File: src/rtl/mem_access_unit_if.sv
// Word-aligned req/ack memory bus between the M-stage access unit (master) and memory (slave).
interface mem_access_unit_if #(
  parameter int AW = 32
);
  logic          mem_req;
  logic          mem_we;
  logic [AW-1:0] mem_addr;
  logic [3:0]    mem_be;
  logic [31:0]   mem_wdata;
  logic          mem_ack;
  logic [31:0]   mem_rdata;

  modport master (
    output mem_req, mem_we, mem_addr, mem_be, mem_wdata,
    input  mem_ack, mem_rdata
  );

  modport slave (
    input  mem_req, mem_we, mem_addr, mem_be, mem_wdata,
    output mem_ack, mem_rdata
  );
endinterface

File: src/rtl/mem_access_unit.sv
// M-stage load/store unit: one bus transaction per instruction, stalls the pipeline until it
// completes, and returns extended load data for W.
module mem_access_unit #(
  parameter int          AW      = 32,
  parameter int unsigned TIMEOUT = 255
) (
  input  logic                     clk,
  input  logic                     reset,
  input  logic                     memreadM,
  input  logic [1:0]               memwriteM,
  input  logic [2:0]               readtypeM,
  input  logic [AW-1:0]            addrM,
  input  logic [31:0]              wdataM,
  output logic [31:0]              readdataM,
  output logic                     stallM,
  output logic                     misalignM,
  output logic                     buserrM,
  mem_access_unit_if.master        bus
);
  localparam logic [1:0] IDLE = 2'd0;
  localparam logic [1:0] BUSY = 2'd1;
  localparam logic [1:0] DONE = 2'd2;

  localparam int CW = (TIMEOUT > 1) ? $clog2(TIMEOUT) : 1;
  localparam logic [CW-1:0] TMO_LAST = CW'((TIMEOUT > 0) ? TIMEOUT - 1 : 0);

  logic [1:0]    state_q, state_d;
  logic [AW-1:0] addr_q, addr_d;
  logic [1:0]    lo_q, lo_d;
  logic [3:0]    be_q, be_d;
  logic [31:0]   wdata_q, wdata_d;
  logic          we_q, we_d;
  logic [2:0]    type_q, type_d;
  logic [31:0]   rdata_q, rdata_d;
  logic [CW-1:0] cnt_q, cnt_d;
  logic          err_q, err_d;

  logic is_wr, access, sz_byte, sz_half, aligned, start;
  logic [7:0]  byte_sel;
  logic [15:0] half_sel;

  // A store takes priority over a simultaneous load, so its size governs alignment.
  always_comb begin
    is_wr   = (memwriteM != 2'b00);
    access  = memreadM | is_wr;
    sz_byte = is_wr ? (memwriteM == 2'b10)
                    : (readtypeM == 3'b001 || readtypeM == 3'b010);
    sz_half = is_wr ? (memwriteM == 2'b11)
                    : (readtypeM == 3'b011 || readtypeM == 3'b100);
    aligned = sz_byte | (sz_half & ~addrM[0]) | (~sz_byte & ~sz_half & (addrM[1:0] == 2'b00));
    start   = (state_q == IDLE) & access & aligned;
  end

  always_comb begin
    state_d = state_q;
    addr_d  = addr_q;
    lo_d    = lo_q;
    be_d    = be_q;
    wdata_d = wdata_q;
    we_d    = we_q;
    type_d  = type_q;
    rdata_d = rdata_q;
    cnt_d   = cnt_q;
    err_d   = err_q;
    case (state_q)
      IDLE: begin
        if (start) begin
          state_d = BUSY;
          addr_d  = {addrM[AW-1:2], 2'b00};
          lo_d    = addrM[1:0];
          we_d    = is_wr;
          type_d  = readtypeM;
          cnt_d   = '0;
          if (!is_wr || memwriteM == 2'b01) begin
            be_d    = 4'b1111;
            wdata_d = wdataM;
          end else if (memwriteM == 2'b10) begin
            be_d    = 4'b0001 << addrM[1:0];
            wdata_d = {4{wdataM[7:0]}};
          end else begin
            be_d    = addrM[1] ? 4'b1100 : 4'b0011;
            wdata_d = {2{wdataM[15:0]}};
          end
        end
      end
      BUSY: begin
        // An ack arriving on the last allowed cycle still counts as success.
        if (bus.mem_ack) begin
          rdata_d = bus.mem_rdata;
          state_d = DONE;
        end else if (TIMEOUT != 0 && cnt_q == TMO_LAST) begin
          rdata_d = '0;
          err_d   = 1'b1;
          state_d = DONE;
        end else begin
          cnt_d = cnt_q + 1'b1;
        end
      end
      DONE: begin
        state_d = IDLE;
        err_d   = 1'b0;
      end
      default: state_d = IDLE;
    endcase
  end

  always_ff @(posedge clk or negedge reset) begin
    if (!reset) begin
      state_q <= IDLE;
      addr_q  <= '0;
      lo_q    <= '0;
      be_q    <= '0;
      wdata_q <= '0;
      we_q    <= 1'b0;
      type_q  <= '0;
      rdata_q <= '0;
      cnt_q   <= '0;
      err_q   <= 1'b0;
    end else begin
      state_q <= state_d;
      addr_q  <= addr_d;
      lo_q    <= lo_d;
      be_q    <= be_d;
      wdata_q <= wdata_d;
      we_q    <= we_d;
      type_q  <= type_d;
      rdata_q <= rdata_d;
      cnt_q   <= cnt_d;
      err_q   <= err_d;
    end
  end

  always_comb begin
    byte_sel = rdata_q[{lo_q, 3'b000} +: 8];
    half_sel = lo_q[1] ? rdata_q[31:16] : rdata_q[15:0];
    case (type_q)
      3'b001:  readdataM = {24'b0, byte_sel};
      3'b010:  readdataM = {{24{byte_sel[7]}}, byte_sel};
      3'b011:  readdataM = {16'b0, half_sel};
      3'b100:  readdataM = {{16{half_sel[15]}}, half_sel};
      default: readdataM = rdata_q;
    endcase
  end

  // IDLE-time combinational outputs are masked while reset is held.
  assign stallM    = (state_q == BUSY) | (start & reset);
  assign misalignM = (state_q == IDLE) & access & ~aligned & reset;
  assign buserrM   = (state_q == DONE) & err_q;

  assign bus.mem_req   = (state_q == BUSY);
  assign bus.mem_we    = we_q;
  assign bus.mem_addr  = addr_q;
  assign bus.mem_be    = be_q;
  assign bus.mem_wdata = wdata_q;
endmodule

File: src/flat_wrapper.sv
// flat-port wrapper written by rule: the top's interface ports become plain ports
module mem_access_unit_flat 
#(
  parameter int          AW      = 32,
  parameter int unsigned TIMEOUT = 255
)
  (clk, reset, memreadM, memwriteM, readtypeM, addrM, wdataM, readdataM, stallM, misalignM, buserrM, bus_mem_req, bus_mem_we, bus_mem_addr, bus_mem_be, bus_mem_wdata, bus_mem_ack, bus_mem_rdata);
  mem_access_unit_if #(.AW(AW)) bus_i ();
  input  logic clk;
  input  logic reset;
  input  logic memreadM;
  input  logic [1:0] memwriteM;
  input  logic [2:0] readtypeM;
  input  logic [AW-1:0] addrM;
  input  logic [31:0] wdataM;
  output logic [31:0] readdataM;
  output logic stallM;
  output logic misalignM;
  output logic buserrM;
  output wire logic [$bits(bus_i.mem_req)-1:0] bus_mem_req;
  output wire logic [$bits(bus_i.mem_we)-1:0] bus_mem_we;
  output wire logic [$bits(bus_i.mem_addr)-1:0] bus_mem_addr;
  output wire logic [$bits(bus_i.mem_be)-1:0] bus_mem_be;
  output wire logic [$bits(bus_i.mem_wdata)-1:0] bus_mem_wdata;
  input wire logic [$bits(bus_i.mem_ack)-1:0] bus_mem_ack;
  input wire logic [$bits(bus_i.mem_rdata)-1:0] bus_mem_rdata;
  assign bus_mem_req = bus_i.mem_req;
  assign bus_mem_we = bus_i.mem_we;
  assign bus_mem_addr = bus_i.mem_addr;
  assign bus_mem_be = bus_i.mem_be;
  assign bus_mem_wdata = bus_i.mem_wdata;
  assign bus_i.mem_ack = bus_mem_ack;
  assign bus_i.mem_rdata = bus_mem_rdata;
  mem_access_unit #(.AW(AW), .TIMEOUT(TIMEOUT)) u_core (.clk(clk), .reset(reset), .memreadM(memreadM), .memwriteM(memwriteM), .readtypeM(readtypeM), .addrM(addrM), .wdataM(wdataM), .readdataM(readdataM), .stallM(stallM), .misalignM(misalignM), .buserrM(buserrM), .bus(bus_i));
endmodule
File: config.mk
export PLATFORM = ihp-sg13g2
export DESIGN_NAME = mem_access_unit_flat
export DESIGN_NICKNAME = d
export VERILOG_FILES = /design/src/rtl/mem_access_unit_if.sv /design/src/rtl/mem_access_unit.sv /design/src/flat_wrapper.sv
export SDC_FILE = /design/constraint.sdc
export NUM_CORES = 1
export LEC_CHECK = 0
export BUFFER_PORTS_ARGS = -buffer_cell sg13g2_buf_2
export CAP_MARGIN = 20
export CELL_PAD_IN_SITES_DETAIL_PLACEMENT = 0
export CELL_PAD_IN_SITES_GLOBAL_PLACEMENT = 1
export CORE_ASPECT_RATIO = 1.4
export CORE_MARGIN = 20
export CORE_UTILIZATION = 42
export CTS_BUF_LIST = sg13g2_buf_2
export CTS_CLUSTER_SIZE = 6
export DETAILED_ROUTE_END_ITERATION = 16
export PLACE_DENSITY_LB_ADDON = 0.1
export SLEW_MARGIN = 20
export SYNTH_ARGS = -nofsm -noshare
export SYNTH_HDL_FRONTEND = slang
export SYNTH_SLANG_ARGS = --single-unit
File: constraint.sdc
create_clock -name clk -period 1.4 [get_ports clk]
set_input_delay 0 -clock clk [delete_from_list [all_inputs] [get_ports clk]]
set_output_delay 0 -clock clk [all_outputs]
set_load 0.02 [all_outputs]
==> results of run 1 <==
==> cells by family (layout without fill, tap and decap cells) <==
kind of cell | Yosys count | after routing | share of synthesized area [%]
and+or+nand+nor | 101 | 101 | 8.28
DFF | 115 | 115 | 53.1
xor gates and xnor gates | 2 | 2 | 0.274
muxes | 97 | 97 | 16.8
buffers and inverters | 94 | 522 | 8.93
other | 1 | 2 | 0.0684
AOI/OAI and AO/OA | 125 | 125 | 12.5
==> worst reg2reg max path: stages, from the launching register on <==
cell and delay [ns]:
dfrbpq_1 0.24, nor2b_1 0.15, nand4_1 0.17, a21o_2 0.23
buf_1 0.15, a22oi_1 0.13, inv_1 0.04
==> Yosys cell counts (6+ instances only) <==
| master | number |
|---|---|
| inv_1 | 54 |
| nand2b_1 | 7 |
| buf_1 | 16 |
| mux2_1 | 96 |
| buf_2 | 10 |
| a22oi_1 | 47 |
| a21o_1 | 26 |
| a21oi_1 | 20 |
| nor2_1 | 21 |
| dfrbpq_1 | 115 |
| nand2_1 | 25 |
| nor2b_1 | 15 |
| nor3_1 | 7 |
| and2_1 | 6 |
| o21ai_1 | 29 |
| buf_16 | 7 |
==> metrics by stage <==
step	TNS, ns	util, %	area, µm²
after floorplan	0	-	10600
final	-0.0502	61.2	15200
after global routing	-4.36	61.2	15200
after global placement	0	50.2	12400
after detailed placement	0	50.2	12400
after CTS	-0.306	60.5	15000
==> report_power, final <==
group          switching (mW)  internal (mW)  total, mW
logic                    3.29           3.40       6.69
clock network           0.881          0.712       1.59
registers               0.721           6.51       7.23
==> routing by layer <==
metal / share of wire (%) / vias up
Metal5: 0.053 / -
Metal4: 2.1 / 4
Metal1: - / 2784
Metal2: 55 / 2480
Metal3: 43 / 96
==> final timing paths <==
check	slack, ns	startpoint	end	depth (start not counted)
worst max-delay path	-0.02	u_core.type_q[2]	readdataM[5]	7
worst min-delay path	0.09	memreadM	u_core.state_q[0]	6
worst max register to register	0.16	u_core.cnt_q[1]	u_core.rdata_q[4]	6
worst min register to register	0.32	u_core.bus.mem_wdata[23]	u_core.bus.mem_wdata[23]	1
max in group asynchronous	0.65	reset	u_core.rdata_q[4]	4
min in group asynchronous	0.32	reset	u_core.state_q[0]	3
==> timing repair <==
action,4_1_cts,5_1_grt
setup buffers,17,1
pin swaps,8,5
gates resized for setup,27,16
hold buffers,110,0
gates cloned,0,0
endpoints found under the setup margin,33,36
endpoints found under the hold margin,111,0
==> state kept, by name (all words and copies together), names as in the netlist <==
name and count:
u_core.bus.mem_wdata 32, u_core.rdata_q 32, u_core.bus.mem_addr 30, u_core.cnt_q 8
u_core.bus.mem_be 4, u_core.type_q 3, u_core.lo_q 2, u_core.state_q 2
u_core.bus.mem_we 1, u_core.err_q 1
==> area by class of cell <==
cell class                 count  area (µm²)
fill                        1251        9620
sequential                   115        5640
timing repair buffer         406        4670
multi-input combinational    325        4040
clock buffer                  49         445
inverter                      54         296
clock inverter                13        70.8
tie                            2        14.5
==> run metrics, run 1 <==
outcome finished, violations left; failing checks max-fanout violations, negative setup slack; worst-skew pair later-pin latency 0.41 ns; Initial Util 42.8%; initial antenna violation count 0; DR pass1 iterations 4; commonest non-fill, non-tap cell in the layout buf_2; Fmax 704 MHz; gr ovfl total 0; nets@finish 1058; most frequent cells in the layout buf_2, dlygate4sd3_1, dfrbpq_1; Mapped Cells 535; Synth cell types 32; via count 5364; Die Ht 228 µm; WP buf/inv 2; Top FF cell, synth dfrbpq_1; core area 24800 µm²; HPWL Detailed 20900 µm; Metal4 Usage GRT 0%; Leak Pwr 730 nW; initial detailed-routing violation count 260; CTS Buffer Depth 3; overall routed net length 28100 µm; Post-Place Cells 774; Worst-Margin Slew 0.341 ns; RePlAce Congestion 0.599; PwrDens 1020 nW/µm²; ranking of synthesized cells by area dfrbpq_1, mux2_1, a22oi_1, a21o_1, buf_16; Crit path top cell by count o21ai_1; I/O Pins 210; Mapped Area 10600 µm²; Die W 174 µm; final worst path period need 1.42 ns; Final Power 15.5 mW; setup violators final 6; Synth warnings 1; peak fanout along the critical path 7; Critical-path top delay cell dfrbpq_2; total CTS buffers 49; crit path DAT 1.42 ns; total die area 39700 µm²; first-pass GRT wire length 41700 µm; Final Non-Filler Cells 964; worst min-delay path category in2reg; Root Buffer buf_2; drt via density 5.56; register area share after synthesis 53.1%; wire per inst 29.2 µm; worst setup margin -0.0214 ns; Final Max Tran Viols 0; share of layout cells above drive strength 1 31.1%; Max-cap violations 0; number of global-route vias before repair 5680; routed wl Metal4 601 µm; Clock Pin Slew Worst Setup and Hold Paths 0.06 ns; FF+latch count, synth 115; post-place setup slack 0.104 ns; Setup Skew 0.0212 ns; final hold violation count 0; antenna-violating nets left 0; Port Buffer Count 207; Setup crit end kind output pin; Max rail drop VDD 10.4 mV; max-fanout violation count 1; Worst setup SP type flip-flop; global-route usage over all layers 9.37%; most used routing layer Metal2; period utilisation layout 102%; DR WL Metal3 12100 µm; Fin Hold WS 0.0870 ns; pin count of the biggest net entering global routing 17; kind of critical path reg2out; Syn Area/Cell 19.8 µm²; Clock Sinks 115; n_diodes 0; Worst EP required 1.40 ns; CP Cell Sequence nor2b_2, nand2b_1, o21ai_1, buf_4, o21ai_1, a21o_1, buf_8; H-tree levels 5; Metal3 usage 14.1%; max_slew headroom 86.4%; max incr delay on CP 0.20 ns; top-area cell type share of the netlist area 53.1%; Metal2 GRT Util 24.7%; site row count 49; DRC viols 0; RSZ-0062 raised after global routing yes; DRT Metal2 WL 15400 µm; area leader, netlist dfrbpq_1; kind of cell adding the most delay to the critical path compound AO/OA/AOI/OAI gates; area growth from synthesis to layout 43.2%; TAP cells 0; TritonCTS clock tree done
(Power assumes the default switching activity.)
==> run 2: changes to the inputs <==
--- a/config.mk
+++ b/config.mk
@@ -16,6 +16,7 @@
 export CTS_CLUSTER_SIZE = 6
 export DETAILED_ROUTE_END_ITERATION = 16
 export PLACE_DENSITY_LB_ADDON = 0.1
+export RECOVER_POWER = 100
 export SLEW_MARGIN = 20
 export SYNTH_ARGS = -nofsm -noshare
 export SYNTH_HDL_FRONTEND = slang
==> run 2 against run 1 <==
Net effect: the run still ends with max-fanout violations, negative setup slack unresolved; register-to-register slack lost 0.23 ns; hold slack about the same; clock-buffer cell count is the same; die area stayed put; sequential cell count is the same; highest routed layer is now Metal4.
==> run metrics, run 2 (same netlist as run 1, synthesis figures left out) <==
Post-Place Cells 774 (unchanged); via count 5389 (+0.47%); failing checks max-fanout violations, negative setup slack; Max-cap violations 0 (unchanged); wire per inst 29.2 µm (+0.15%); final worst path period need 1.48 ns (+0.0561 ns); setup violators final 45 (+39); n_diodes 0 (unchanged); Port Buffer Count 207 (unchanged); Setup crit end kind flip-flop; site row count 49 (unchanged); commonest non-fill, non-tap cell in the layout buf_2; nets@finish 1058 (unchanged); initial antenna violation count 0 (unchanged); most frequent cells in the layout buf_2, buf_1, dlygate4sd3_1; antenna-violating nets left 0 (unchanged); gr ovfl total 0 (unchanged); Die W 174 µm (unchanged); Clock Sinks 115 (unchanged); final hold violation count 0 (unchanged); share of layout cells above drive strength 1 23.0% (-8.1 points); period utilisation layout 106% (+4.0 points); Int Power 10.4 mW (-2.2%); Clock power frac 10.5% (+0.2 points); Fin Hold WS 0.0875 ns (+0.000472 ns); crit path DAT 1.76 ns (+0.34 ns); worst setup margin -0.0776 ns (-0.0561 ns); outcome finished, violations left; Leak Pwr 730 nW (about the same); RePlAce Congestion 0.599 (unchanged); Final Non-Filler Cells 964 (unchanged); Final Power 15.3 mW (-1.5%); max_slew headroom 86.3% (-0.13 points); Root Buffer buf_2; combinational share of power 42.3% (-0.8 points); Fmax 677 MHz (-3.8%); Layout Utilization 60.5% (-0.72 points); CTS Buffer Depth 3 (unchanged); TAP cells 0 (unchanged); PwrDens 1020 nW/µm² (-0.36%); Worst-Margin Slew 0.344 ns (+0.00322 ns); core area 24800 µm² (unchanged); worst-skew pair later-pin latency 0.41 ns (about the same); pin count of the biggest net entering global routing 17 (unchanged); area growth from synthesis to layout 41.5%; Final Max Tran Viols 0 (unchanged); H-tree levels 5 (unchanged); RSZ-0062 raised after global routing yes; number of global-route vias before repair 5680 (unchanged); Worst EP required 1.68 ns (+0.28 ns); first-pass GRT wire length 41700 µm (unchanged); global-route usage over all layers 9.37% (unchanged); DRC viols 0 (unchanged); drt via density 5.59 (+0.47%); overall routed net length 28100 µm (+0.15%); worst min-delay path category in2reg; DR pass1 iterations 4 (unchanged); Worst setup SP type input port; Initial Util 42.8% (unchanged); Die Ht 228 µm (unchanged); HPWL Detailed 20900 µm (unchanged); initial detailed-routing violation count 269 (+3.5%); I/O Pins 210 (unchanged); total CTS buffers 49 (unchanged); switching pwr 4.89 mW (-0.18%); setup TNS -1.13 ns (-1.08 ns); total die area 39700 µm² (unchanged); max-fanout violation count 1 (unchanged); Clock Pin Slew Worst Setup and Hold Paths 0.06 ns (about the same); Max rail drop VDD 10.4 mV (+0.33%); TritonCTS clock tree done; Setup Skew 0.0221 ns (+0.000899 ns); Flop pwr share 47.3% (+0.7 points); kind of critical path in2reg; peak fanout along the critical path 8 (+1); Sw Ratio 32.0% (+0.43 points)
run 2: path summary, 6_finish.rpt:
path                                               from                  endpoint  slack, ns  cells after the start
worst max-delay path                       memwriteM[1]  u_core.bus.mem_wdata[30]      -0.08                     10
worst min-delay path                           memreadM         u_core.state_q[0]       0.09                      6
worst max register to register        u_core.state_q[1]  u_core.bus.mem_wdata[30]      -0.07                      6
worst min register to register  u_core.bus.mem_addr[30]   u_core.bus.mem_addr[30]       0.32                      1
max in group asynchronous                         reset         u_core.rdata_q[4]       0.57                      4
min in group asynchronous                         reset         u_core.state_q[0]       0.38                      3
run 2: area by class of cell:
| type | instances | area [µm²] |
|---|---|---|
| Fill cell | 1290 | 9800 |
| Sequential cell | 115 | 5640 |
| Timing Repair Buffer | 406 | 4500 |
| Multi-Input combinational cell | 325 | 4030 |
| Clock buffer | 49 | 445 |
| Inverter | 54 | 296 |
| Clock inverter | 13 | 70.8 |
| Tie cell | 2 | 14.5 |
run 2: repair_timing:
item,in CTS,in global routing
hold buffers,110,0
hold endpoints to repair,111,0
setup endpoints to repair,33,36
pin swaps,8,5
setup buffers,17,1
gates resized for setup,27,16
run 2: power groups by stage:
| stage | registers (mW) | clock network [mW] | logic, mW |
|---|---|---|---|
| global placement | 7.27 | 0 | 5.70 |
| finish | 7.22 | 1.60 | 6.46 |
| CTS | 7.24 | 1.63 | 6.30 |
| floorplan | 7.55 | 0 | 3.27 |
| global route | 7.37 | 1.81 | 6.92 |
| detailed placement | 7.27 | 0 | 5.76 |
run 2: metrics by stage:
step           worst slack [ns]  instance area (µm²)
2_1_floorplan             0.309                10600
3_3_place_gp              0.125                12400
3_5_place_dp              0.104                12400
4_1_cts                 -0.0296                15000
5_1_grt                  -0.193                15000
6_report                -0.0776                15000
run 2: critical path, cell delays in order:
cell and delay [ns]:
dlygate4sd3_1 0.37, buf_2 0.10, or2_2 0.14, nor3_1 0.11, a221oi_1 0.13, nor2b_1 0.11, buf_1 0.14, buf_1 0.26
buf_2 0.22, mux2_1 0.19
run 2: per-layer routing:
| layer | wire (µm) | track usage [%] | share of wire (%) | vias to the layer above |
|---|---|---|---|---|
| Metal5 | 0 | 0 | 0 | - |
| Metal4 | 614 | 0 | 2.2 | 0 |
| Metal3 | 12200 | 14.1 | 43 | 93 |
| Metal2 | 15300 | 24.7 | 54 | 2515 |
| Metal1 | - | - | - | 2781 |
